**config.mk**
```make
export PLATFORM = ihp-sg13g2
export DESIGN_NAME = square_module
export DESIGN_NICKNAME = d
export VERILOG_FILES = /design/src/rtl/square_module.sv
export SDC_FILE = /design/constraint.sdc
export NUM_CORES = 1
export LEC_CHECK = 0
export BUFFER_PORTS_ARGS = -buffer_cell sg13g2_buf_2
export CAP_MARGIN = 20
export CORE_ASPECT_RATIO = 1.25
export CORE_UTILIZATION = 55
export CTS_BUF_LIST = sg13g2_buf_2
export DETAILED_ROUTE_END_ITERATION = 10
export GPL_TIMING_DRIVEN = 0
export PLACE_DENSITY = 0.79
export SYNTH_ARGS = -nofsm -noshare
export SYNTH_HDL_FRONTEND = slang
export SYNTH_SLANG_ARGS = --single-unit
export TNS_END_PERCENT = 50
```
**constraint.sdc**
```tcl
create_clock -name CLK -period 3.15 [get_ports CLK]
set_clock_uncertainty 0.1 [all_clocks]
set_input_delay 0.1575 -clock CLK [delete_from_list [all_inputs] [get_ports CLK]]
set_output_delay 0.1575 -clock CLK [all_outputs]
set_load 0.01 [all_outputs]
```
**src/rtl/square_module.sv**
```systemverilog
// Output-stationary systolic-array PE: forwards A/B operands to its neighbours and
// multiply-accumulates N_OPS unsigned products into a local result element C.
module square_module #(
   parameter int DATA_W = 8,
   parameter int N_OPS  = 3
) (
   input  logic              CLK,
   input  logic              RESET,
   input  logic [DATA_W-1:0] currentAxy_in,
   input  logic [DATA_W-1:0] currentBxy_in,
   input  logic              PERFORM_NEXT_OPERATION,
   output logic [DATA_W-1:0] currentAxy_out,
   output logic [DATA_W-1:0] currentBxy_out,
   output logic              doneMultiplying,
   output logic [DATA_W-1:0] cOutput
);

   localparam int CNT_W  = $clog2(N_OPS + 1);
   localparam int PROD_W = 2 * DATA_W;
   localparam int ACC_W  = PROD_W + $clog2(N_OPS + 1);

   logic [DATA_W-1:0] a_q, a_d, b_q, b_d;
   logic              v1_q, v1_d, v2_q, v2_d;
   logic [CNT_W-1:0]  cnt_q, cnt_d, acc_cnt_q, acc_cnt_d;
   logic [PROD_W-1:0] prod_q, prod_d;
   logic [ACC_W-1:0]  acc_q, acc_d;
   logic              done_q, done_d;
   logic              accept_s;

   // Next-state logic for the three pipeline stages and the done flag.
   always_comb begin
      a_d       = a_q;
      b_d       = b_q;
      v1_d      = 1'b0;
      cnt_d     = cnt_q;
      prod_d    = PROD_W'(a_q) * PROD_W'(b_q);
      v2_d      = v1_q;
      acc_d     = acc_q;
      acc_cnt_d = acc_cnt_q;
      done_d    = done_q;

      accept_s = PERFORM_NEXT_OPERATION && (cnt_q < CNT_W'(N_OPS));

      if (accept_s) begin
         a_d   = currentAxy_in;
         b_d   = currentBxy_in;
         v1_d  = 1'b1;
         cnt_d = cnt_q + CNT_W'(1);
      end else begin
         a_d   = a_q;
         b_d   = b_q;
      end

      // The N_OPS-th product landing in the accumulator completes C.
      if (v2_q) begin
         acc_d     = acc_q + ACC_W'(prod_q);
         acc_cnt_d = acc_cnt_q + CNT_W'(1);
         if (acc_cnt_q == CNT_W'(N_OPS - 1)) begin
            done_d = 1'b1;
         end else begin
            done_d = done_q;
         end
      end else begin
         acc_d     = acc_q;
         acc_cnt_d = acc_cnt_q;
      end
   end

   // State registers; the async clear also flushes any in-flight products.
   always_ff @(posedge CLK or negedge RESET) begin
      if (!RESET) begin
         a_q       <= '0;
         b_q       <= '0;
         v1_q      <= 1'b0;
         cnt_q     <= '0;
         prod_q    <= '0;
         v2_q      <= 1'b0;
         acc_q     <= '0;
         acc_cnt_q <= '0;
         done_q    <= 1'b0;
      end else begin
         a_q       <= a_d;
         b_q       <= b_d;
         v1_q      <= v1_d;
         cnt_q     <= cnt_d;
         prod_q    <= prod_d;
         v2_q      <= v2_d;
         acc_q     <= acc_d;
         acc_cnt_q <= acc_cnt_d;
         done_q    <= done_d;
      end
   end

   assign currentAxy_out  = a_q;
   assign currentBxy_out  = b_q;
   assign cOutput         = acc_q[DATA_W-1:0];
   assign doneMultiplying = done_q;

endmodule

```
==> results of run 1 <==
stage by stage:
step | area [um^2] | setup WS [ns] | hold slack (ns)
2_1_floorplan | 4650 | 1.53 | 0.0836
3_3_place_gp | 5040 | 1.38 | 0.0843
3_5_place_dp | 5160 | 1.18 | 0.0855
4_1_cts | 5540 | 1.16 | 0.102
5_1_grt | 5540 | 0.923 | 0.104
6_report | 5540 | 1.13 | 0.0989
what timing repair did:
action,4_1_cts,5_1_grt
endpoints found under the setup margin,0,0
endpoints found under the hold margin,19,0
hold buffers,18,0
gates resized for setup,0,0
worst register-to-register path, stage delays in order (launching register included):
cell	delay (ns)
dfrbpq_1	0.26
buf_8	0.11
buf_1	0.16
and2_2	0.17
o21ai_1	0.08
a221oi_1	0.26
a21oi_1	0.14
nor3_2	0.09
xnor2_1	0.17
nand3_1	0.17
o21ai_1	0.08
xnor2_1	0.10
metal layers:
| layer | global-route usage, % | share of wire, % |
|---|---|---|
| Metal2 | 22.2 | 58 |
| Metal5 | 0 | 0 |
| Metal4 | 0 | 4.7 |
| Metal3 | 10.3 | 38 |
registers in the layout (all words and copies together) (netlist names):
name	flops
doneMultiplying	1
cnt_q	2
currentBxy_out	8
acc_cnt_q	2
v2_q	1
v1_q	1
acc_q	8
currentAxy_out	8
prod_q	8
cell families after synthesis:
family	after synthesis	share of synthesized area (%)
compound gates	54	11.8
xor+xnor	55	17.2
buf+inv	24	3.98
flops	39	41.1
mux	14	5.46
simple gates	113	20.5
area by class of cell:
class                   count  area, um^2  share of cell area [%]
multi-input cells         236        2550                    46.1
flip-flops and latches     39        1910                    34.5
repair buffers             77         800                    14.4
plain buffers              10         109                    1.97
clock buffers               9        81.6                    1.47
inverters                  14        76.2                    1.38
clock inverters             1        5.44                  0.0983
synth_stat cells:
cell type,count
a21oi_1,15
nor2b_1,5
and3_1,1
and2_1,7
nand2_1,48
a21o_2,1
mux2_1,14
a21oi_2,1
and4_1,1
nand4_1,3
nor3_1,7
and2_2,1
or2_1,5
nor2_1,16
a221oi_1,4
dfrbpq_1,39
xnor2_1,38
nor3_2,1
o21ai_1,24
a21o_1,5
nand2b_1,4
buf_1,6
inv_1,14
nand2_2,2
a22oi_1,4
or3_1,2
nand3b_1,3
buf_2,2
xor2_1,17
nand3_1,7
buf_8,2
power groups by stage:
stage | clock network, mW | registers (mW) | logic [mW]
2_1_floorplan | 0 | 1.07 | 0.919
3_3_place_gp | 0 | 1.07 | 1.14
3_5_place_dp | 0 | 1.07 | 1.21
4_1_cts | 0.169 | 1.06 | 1.22
5_1_grt | 0.188 | 1.08 | 1.35
6_report | 0.161 | 1.06 | 1.22
worst max path at each step:
stage	start	to	slack [ns]	cells past startpoint
2_1_floorplan	currentAxy_out[1]	prod_q[7]	1.53	10
3_3_place_gp	currentAxy_out[0]	prod_q[7]	1.38	9
3_5_place_dp	currentAxy_out[1]	prod_q[7]	1.18	11
4_1_cts	currentAxy_out[1]	prod_q[7]	1.16	11
5_1_grt	currentAxy_out[2]	prod_q[6]	0.92	10
6_report	currentAxy_out[1]	prod_q[7]	1.13	11
==> reports/results.tsv, run 1 <==
stage	metric	value	unit
drt	vias_per_cell	5.70	
critical_path	worstRegToRegCells	11	
critical_path	required	3.19	ns
drt	metal3WireLength	3260	um
drt	routedWlPerCell	22.3	um
layout	fin_util	69.0	%
synth	synth_fp_nets	318	
sta	setup_tns	0	ns
placed_design	gp_congestion	0.521	
global_route	grt_overflow_total	0	
synth	yosys_warnings	1	
placed_design	dpl.hpwl	6470	um
sta	max-slew-margin-rel	89.4	%
hold_path	min_to	v2_q	
layout	mostFrequentLayoutCells	buf_2, nand2_1, dfrbpq_1	
layout	fin_cells	386	
cts	cts_setup_buffers	0	
cts	cts.sinks	39	
critical_path	crit-reg2reg-capture	prod_q[7]	
synth	synth-seq-cells	39	
critical_path	r2r_slack	1.13	ns
cts	cts_tree	built	
sta	hold_viol_final	0	
synth	synth_area_leaders	dfrbpq_1, xnor2_1, nand2_1, mux2_1, xor2_1	
floorplanning	io_pins	44	
synth	yosys.area.top_type	dfrbpq_1	
cts	cts_root_buf	buf_2	
drt	ant_nets	0	
hold_path	min_path_cells	0	
critical_path	cp_num_buf_inv	2	
floorplanning	die_area	16200	um^2
floorplanning	row_count	26	
cts	max-clock-path-buffers	2	
floorplanning	fp.dieW	117	um
critical_path	worstPathMaxFanout	8	
critical_path	crit_path_end_kind	register	
sta	tightest_slew	0.266	ns
pwr	peakVddDrop	0.00679	V
cts	htreeDepth	3	
drt	vias	2201	
layout	mostFrequentLayoutCell	buf_2	
placed_design	place_inst	358	
synth	netlist.area_leader.share	41.1	%
synth	seq_area_frac_synth	41.1	%
pwr	power_leakage	190	nW
synth	synth_cells	299	
hold_path	hold_start	v1_q	
drt	drtIter0Drc	290	
pwr	power.internal	1.60	mW
sta	finalCritPeriodShare	64.0	%
floorplanning	n_tap_cell	0	
synth	syn_avg_cell_area	15.6	um^2
cts	clock_latency	0.26	ns
placed_design	portBuffers	43	
global_route	grt_max_degree	9	
pwr	switching_share	34.6	%
sta	rsz0062_at_grt	no	
layout	drive_above_1_share	16.1	%
sta	drv_fanout	0	
flow_run	maxCapViolations	0	
sta	drv_slew	0	
cts	cts_buffers	9	
hold_path	min_path_type	reg -> reg	
critical_path	cpPeakStageDelay	0.26	ns
pwr	p_seq_share	43.4	%
drt	metal2_length	4960	um
layout	antenna_cells	0	
critical_path	cp-start-kind	register	
layout	n_fill_cell	387	
sta	setup_viol_count_final	0	
pwr	p_clk_share	6.6	%
cts	clk_pin_slew	0.06	ns
pwr	p_comb_share	50.0	%
drt	drc_errors	0	
pwr	power	2.45	mW
pwr	power.density	442	nW/um^2
floorplanning	core	8020	um^2
floorplanning	die_h	138	um
sta	fmax	496	MHz
layout	nNetsFinal	406	
critical_path	critPathArrivalTime	2.05	ns
critical_path	critPathKind	reg -> reg	
drt	wl	8620	um
pwr	p_sw	846	uW
floorplanning	start_util	58.0	%
drt	first_pass_iters	4	
global_route	grt_pass1_vias	2189	
global_route	antenna_found_initial	0	
critical_path	path_cells	buf_8 -> buf_1 -> and2_2 -> o21ai_1 -> a221oi_1 -> a21oi_1 -> nor3_2 -> xnor2_1 -> nand3_1 -> o21ai_1 -> xnor2_1	
drt	dr_wl_metal4	404	um
global_route	grt_usage	7.75	%
critical_path	crit_family	compound AO/OA/AOI/OAI gates	
outcome	status	complete, no violations	
sta	min_period	2.02	ns
critical_path	rr_startpoint	currentAxy_out[1]	
synth	synthesis.area	4650	um^2
synth	yosysUniqueCellTypes	31	
layout	syn2layout_area_growth	19.1	%
global_route	grt_pass1_wl	13900	um
critical_path	crit_slowest_cell	dfrbpq_1	
Note: power is estimated with default switching activity, not from simulation.
==> run 2: changes to the inputs <==
CORE_UTILIZATION = 53   (was 55)
clock period = 1.61 ns   (was 3.15 ns; I/O delays follow)
==> run 2 against run 1 <==
- the run now ends with setup timing unresolved
- utilization grew 2.7 points
- hold slack lost 0.052 ns
- flip-flop and latch count is the same
==> reports/results.tsv, run 2 (synthesis gave the netlist of run 1 again) <==
stage	metric	value	unit
outcome	status	finished, violations left	
outcome	violations	setup timing	
layout	syn2layout_area_growth	31.6	%
critical_path	crit_path_end_kind	register	
sta	min_period	1.71	ns
sta	rsz0062_at_grt	yes	
floorplanning	io_pins	44	
pwr	peakVddDrop	0.0112	V
cts	clock_latency	0.27	ns
floorplanning	die_area	16600	um^2
global_route	grt_pass1_vias	2285	
placed_design	portBuffers	43	
floorplanning	row_count	27	
placed_design	gp_congestion	0.522	
global_route	grt_overflow_total	0	
floorplanning	die_h	140	um
floorplanning	fp.dieW	119	um
hold_path	min_path_type	in -> async	
layout	drive_above_1_share	25.8	%
critical_path	critical_path.startpoint	currentAxy_out[2]	
sta	max-slew-margin-rel	90.4	%
sta	setup_viol_count_final	2	
critical_path	worstRegToRegCells	13	
critical_path	r2r_slack	-0.10	ns
critical_path	rr_startpoint	currentAxy_out[2]	
global_route	grt_usage	7.96	%
layout	mostFrequentLayoutCells	buf_2, buf_1, nand2_1	
sta	hold_viol_final	0	
critical_path	crit_top_cell	buf_2	
drt	wl	9520	um
sta	drv_slew	0	
cts	htreeDepth	3	
layout	nNetsFinal	445	
sta	finalCritPeriodShare	106	%
sta	layout_setup_ws	-0.104	ns
drt	vias	2528	
cts	cts_root_buf	buf_2	
drt	drtIter0Drc	245	
critical_path	path_cells	buf_8 -> nand4_1 -> buf_2 -> inv_2 -> a221oi_1 -> buf_2 -> buf_2 -> o21ai_1 -> a22oi_1 -> or3_1 -> a21oi_2 -> nand2b_1 -> xor2_1	
drt	vias_per_cell	5.87	
placed_design	place_area	5160	um^2
layout	mostFrequentLayoutCell	buf_2	
global_route	grt_pass1_wl	14700	um
floorplanning	core	8520	um^2
critical_path	crit-reg2reg-capture	prod_q[6]	
critical_path	required	1.66	ns
cts	cts_buffers	9	
layout	n_fill_cell	367	
cts	max-clock-path-buffers	2	
critical_path	critPathKind	reg -> reg	
cts	clk_pin_slew	0.08	ns
floorplanning	start_util	54.6	%
critical_path	crit_slowest_cell	dfrbpq_2	
sta	drv_fanout	0	
drt	drc_errors	0	
critical_path	critPathArrivalTime	1.76	ns
cts	cts_tree	built	
layout	fin_util	71.8	%
critical_path	cp-start-kind	register	
layout	final_cell_area	6120	um^2
pwr	power_leakage	201	nW
critical_path	cpPeakStageDelay	0.22	ns
placed_design	dpl.hpwl	6390	um
cts	cts.sinks	39	
critical_path	worstPathMaxFanout	5	
flow_run	maxCapViolations	0	
drt	first_pass_iters	4	
sta	fmax	584	MHz
pwr	power.density	881	nW/um^2
sta	tightest_slew	0.241	ns
floorplanning	n_tap_cell	0	
global_route	antenna_found_initial	0	
drt	routedWlPerCell	22.1	um
layout	antenna_cells	0	
drt	ant_nets	0	
global_route	grt_max_degree	9	
==> run 2: cell types whose count changed in the layout (fill, tap and decap cells not counted), moves of 4 or more <==
cell / before / now
buf_1: 22 / 47
a21oi_2: 1 / 5
nand2_1: 48 / 41
buf_2: 54 / 65
a21oi_1: 15 / 11
buf_8: 2 / 10
nand2_2: 2 / 9
dfrbpq_2: 0 / 11
dfrbpq_1: 39 / 28
==> run 2: cell type report <==
type | instances | area, um^2 | share of cell area, %
plain buffers | 9 | 114 | 1.87
clock buffers | 15 | 136 | 2.22
clock inverters | 1 | 5.44 | 0.0890
inverters | 14 | 78.0 | 1.28
multi-input cells | 236 | 2630 | 43.0
flip-flops and latches | 39 | 1930 | 31.6
repair buffers | 117 | 1220 | 20.0
==> run 2: how the worst max path moves through the flow <==
stage / slack (ns) / cells past startpoint / end
global placement: -0.15 / 9 / prod_q[7]
detailed placement: -0.34 / 11 / prod_q[7]
global route: -0.23 / 13 / prod_q[6]
finish: -0.10 / 13 / prod_q[6]
CTS: -0.03 / 11 / prod_q[7]
floorplan: 0.003 / 10 / prod_q[7]
==> run 2: layer usage <==
metal	vias up	routed length, um	track usage, %
Metal4	0	560	0.254
Metal1	1291	-	-
Metal5	-	0	0
Metal3	103	3500	10.3
Metal2	1134	5450	22.8
==> run 2: stage by stage <==
stage	hold WS [ns]	setup slack (ns)	setup TNS (ns)	std cells	power, mW
after floorplan	0.0761	0.00335	0	299	3.89
after global placement	0.0849	-0.150	-0.268	342	4.32
after detailed placement	0.0859	-0.340	-0.823	358	4.44
after CTS	0.0459	-0.0313	-0.0463	421	5.18
after global routing	0.0328	-0.228	-0.570	431	5.76
final	0.0472	-0.104	-0.187	431	5.39
==> run 2: repair_timing <==
item,in CTS,in global routing
resized for setup,42,18
hold buffers,17,0
pin swaps,23,26
setup buffers,31,11
hold endpoints to repair,18,0
endpoints found under the setup margin,3,9
==> run 2: power by group <==
| group | switching [mW] | total, mW | internal, mW |
|---|---|---|---|
| logic | 1.39 | 2.89 | 1.49 |
| registers | 0.235 | 2.09 | 1.86 |
| clock network | 0.225 | 0.408 | 0.183 |
==> run 2: worst max-delay path, delay by kind of cell, from the launching register on <==
family | cells | cell delay, ns
AO/OA/AOI/OAI | 4 | 0.36
XOR/XNOR | 1 | 0.10
buffers and inverters | 5 | 0.42
flip-flops | 1 | 0.22
AND/OR/NAND/NOR | 3 | 0.42
==> run 3: changes to the inputs <==
ABC_AREA = 1   (was unset)
==> run 3 against run 2 <==
- the run still ends with setup timing unresolved
- non-clock buffer count is 6 lower
- utilization is 0.24 points lower
- fmax is 6.4% lower
- flip-flop and latch count stayed put
- largest cell class unchanged
- synthesized cell count is 11% higher
- critical path type unchanged
- register-to-register slack worse by 0.12 ns
- highest routed layer unchanged
- die area is 1.3% higher
- final area is 0.24% higher
- setup slack worse by 0.12 ns
==> reports/results.tsv, run 3 <==
stage	metric	value	unit
drt	metal2_length	5180	um
sta	drv_fanout	0	
placed_design	portBuffers	43	
cts	clock_latency	0.25	ns
critical_path	cp_num_buf_inv	2	
global_route	grtUsagemetal2	21.0	%
floorplanning	io_pins	44	
synth	synth_comb_area_leader	simple AND/OR/NAND/NOR gates	
drt	drtIter0Drc	157	
synth	yosys_warnings	1	
drt	metal3WireLength	3620	um
critical_path	cpPeakStageDelay	0.24	ns
cts	max-clock-path-buffers	2	
sta	fmax	546	MHz
sta	drv_slew	0	
outcome	status	finished, violations left	
critical_path	worstRegToRegCells	12	
synth	synth_compound_area_share	4.60	%
drt	ant_nets	0	
floorplanning	die_area	16800	um^2
drt	vias	2446	
cts	cts_buffers	9	
floorplanning	core	8570	um^2
floorplanning	fp.dieW	120	um
cts	cts_tree	built	
sta	setup_tns	-0.508	ns
synth	synth_fp_nets	352	
critical_path	crit_family	simple AND/OR/NAND/NOR gates	
cts	htreeDepth	3	
cts	cts.sinks	39	
floorplanning	start_util	55.2	%
critical_path	crit-reg2reg-capture	prod_q[6]	
sta	max-slew-margin-rel	89.9	%
critical_path	crit_path_end_kind	register	
sta	tightest_slew	0.253	ns
drt	drc_errors	0	
synth	yosys.area.top_type	dfrbpq_1	
synth	synth_area_leaders	dfrbpq_1, nand2_1, xnor2_1, mux2_1, xor2_1	
layout	nNetsFinal	477	
critical_path	path_cells	nand2_2 -> xnor2_1 -> xnor2_1 -> nand3_1 -> buf_1 -> nand3_1 -> nand3_1 -> a21oi_2 -> a21oi_2 -> o21ai_1 -> buf_1 -> xor2_1	
synth	synthSimpleGateAreaFrac	29.1	%
synth	yosysUniqueCellTypes	22	
floorplanning	row_count	27	
sta	hold-worst-slack	0.100	ns
placed_design	dpl.hpwl	6370	um
critical_path	crit_slowest_cell	dfrbpq_2	
outcome	violations	setup timing	
sta	setup_viol_count_final	4	
global_route	grt.busiest_layer	Metal2	
critical_path	cp.depth	12	
global_route	metal3_usage	11.4	%
layout	antenna_cells	0	
critical_path	crit_top_cell	nand3_1	
synth	synth_xor_area_share	14.4	%
synth	yosysMostFrequentCell	nand2_1	
layout	mostFrequentLayoutCell	nand2_1	
synth	synth-seq-cells	39	
flow_run	maxCapViolations	0	
synth	synth_cells	333	
sta	min_period	1.83	ns
floorplanning	n_tap_cell	0	
sta	rsz0062_at_grt	yes	
critical_path	required	1.62	ns
critical_path	critPathArrivalTime	1.84	ns
synth	synth_common_cells	nand2_1, dfrbpq_1, inv_1	
drt	vias_per_cell	5.28	
synth	netlist.area_leader.share	40.3	%
drt	first_pass_iters	4	
critical_path	r2r_slack	-0.22	ns
global_route	grt_pass1_vias	2403	
critical_path	critPathKind	reg -> reg	
global_route	grt_pass1_wl	14800	um
synth	synthesis.area	4740	um^2
critical_path	cp-start-kind	register	
critical_path	rr_startpoint	currentAxy_out[1]	
sta	finalCritPeriodShare	114	%
cts	cts_root_buf	buf_2	
global_route	use_metal4	0	%
layout	mostFrequentLayoutCells	nand2_1, buf_2, buf_1	
sta	layout_setup_ws	-0.220	ns
drt	dr_wl_metal4	467	um
synth	synth_mux_area_share	6.51	%
synth	syn_avg_cell_area	14.2	um^2
synth	synth-main-ff-cell	dfrbpq_1	
synth	seq_area_frac_synth	40.3	%
global_route	grt_overflow_total	0	
placed_design	gp_congestion	0.521	
cts	clk_pin_slew	0.08	ns
drt	wl	9270	um
drt	routedWlPerCell	20.0	um
global_route	grt_usage	7.81	%
global_route	grt_max_degree	9	
critical_path	worstPathMaxFanout	6	
layout	syn2layout_area_growth	29.5	%
hold_path	min_path_type	in -> async	
layout	drive_above_1_share	27.2	%
global_route	antenna_found_initial	0	
sta	hold_viol_final	0	
floorplanning	die_h	141	um
run 3: worst max-delay path by stage:
stage          slack, ns               from   endpoint
6_report           -0.22  currentAxy_out[1]  prod_q[6]
2_1_floorplan      -0.02  currentAxy_out[0]  prod_q[7]
4_1_cts            -0.19  currentAxy_out[1]  prod_q[7]
3_5_place_dp       -0.40  currentAxy_out[0]  prod_q[7]
3_3_place_gp       -0.20  currentBxy_out[1]  prod_q[7]
5_1_grt            -0.33  currentAxy_out[2]  prod_q[7]
run 3: cells by family after synthesis:
group,Yosys count
XOR/XNOR,47
AND/OR/NAND/NOR,170
flip-flops,39
buffers and inverters,38
multiplexers,17
AO/OA/AOI/OAI,22
run 3: per-layer routing:
metal | part of all wire (%) | vias to the layer above
Metal2 | 56 | 1036
Metal1 | - | 1337
Metal3 | 39 | 73
Metal4 | 5.0 | 0
Metal5 | 0 | -
run 3: repair_timing:
action,4_1_cts,5_1_grt
endpoints found under the hold margin,18,0
setup endpoints to repair,5,5
setup buffers,25,21
gates resized for setup,31,24
pin swaps,19,27
hold buffers,17,0
run 3: area by class of cell:
type	count	area, um^2
clock inverter	1	5.44
buffer	5	38.1
multi-input combinational	256	2700
sequential	39	1930
timing repair buffer	115	1140
inverter	32	187
fill	400	2440
clock buffer	15	136
run 3: per-stage QoR:
stage          utilization, %  instances  cell area [um^2]  setup WS (ns)
3_3_place_gp             59.9        376              5130         -0.198
3_5_place_dp             61.1        390              5230         -0.402
4_1_cts                  69.4        447              5950         -0.189
5_1_grt                  71.5        463              6130         -0.329
6_report                 71.5        463              6130         -0.220
2_1_floorplan               -        333              4740        -0.0212
Power of run 3 is left out: the tool's default activity adds up to more than one toggle a clock period on the data nets, which glitch-free logic cannot reach.
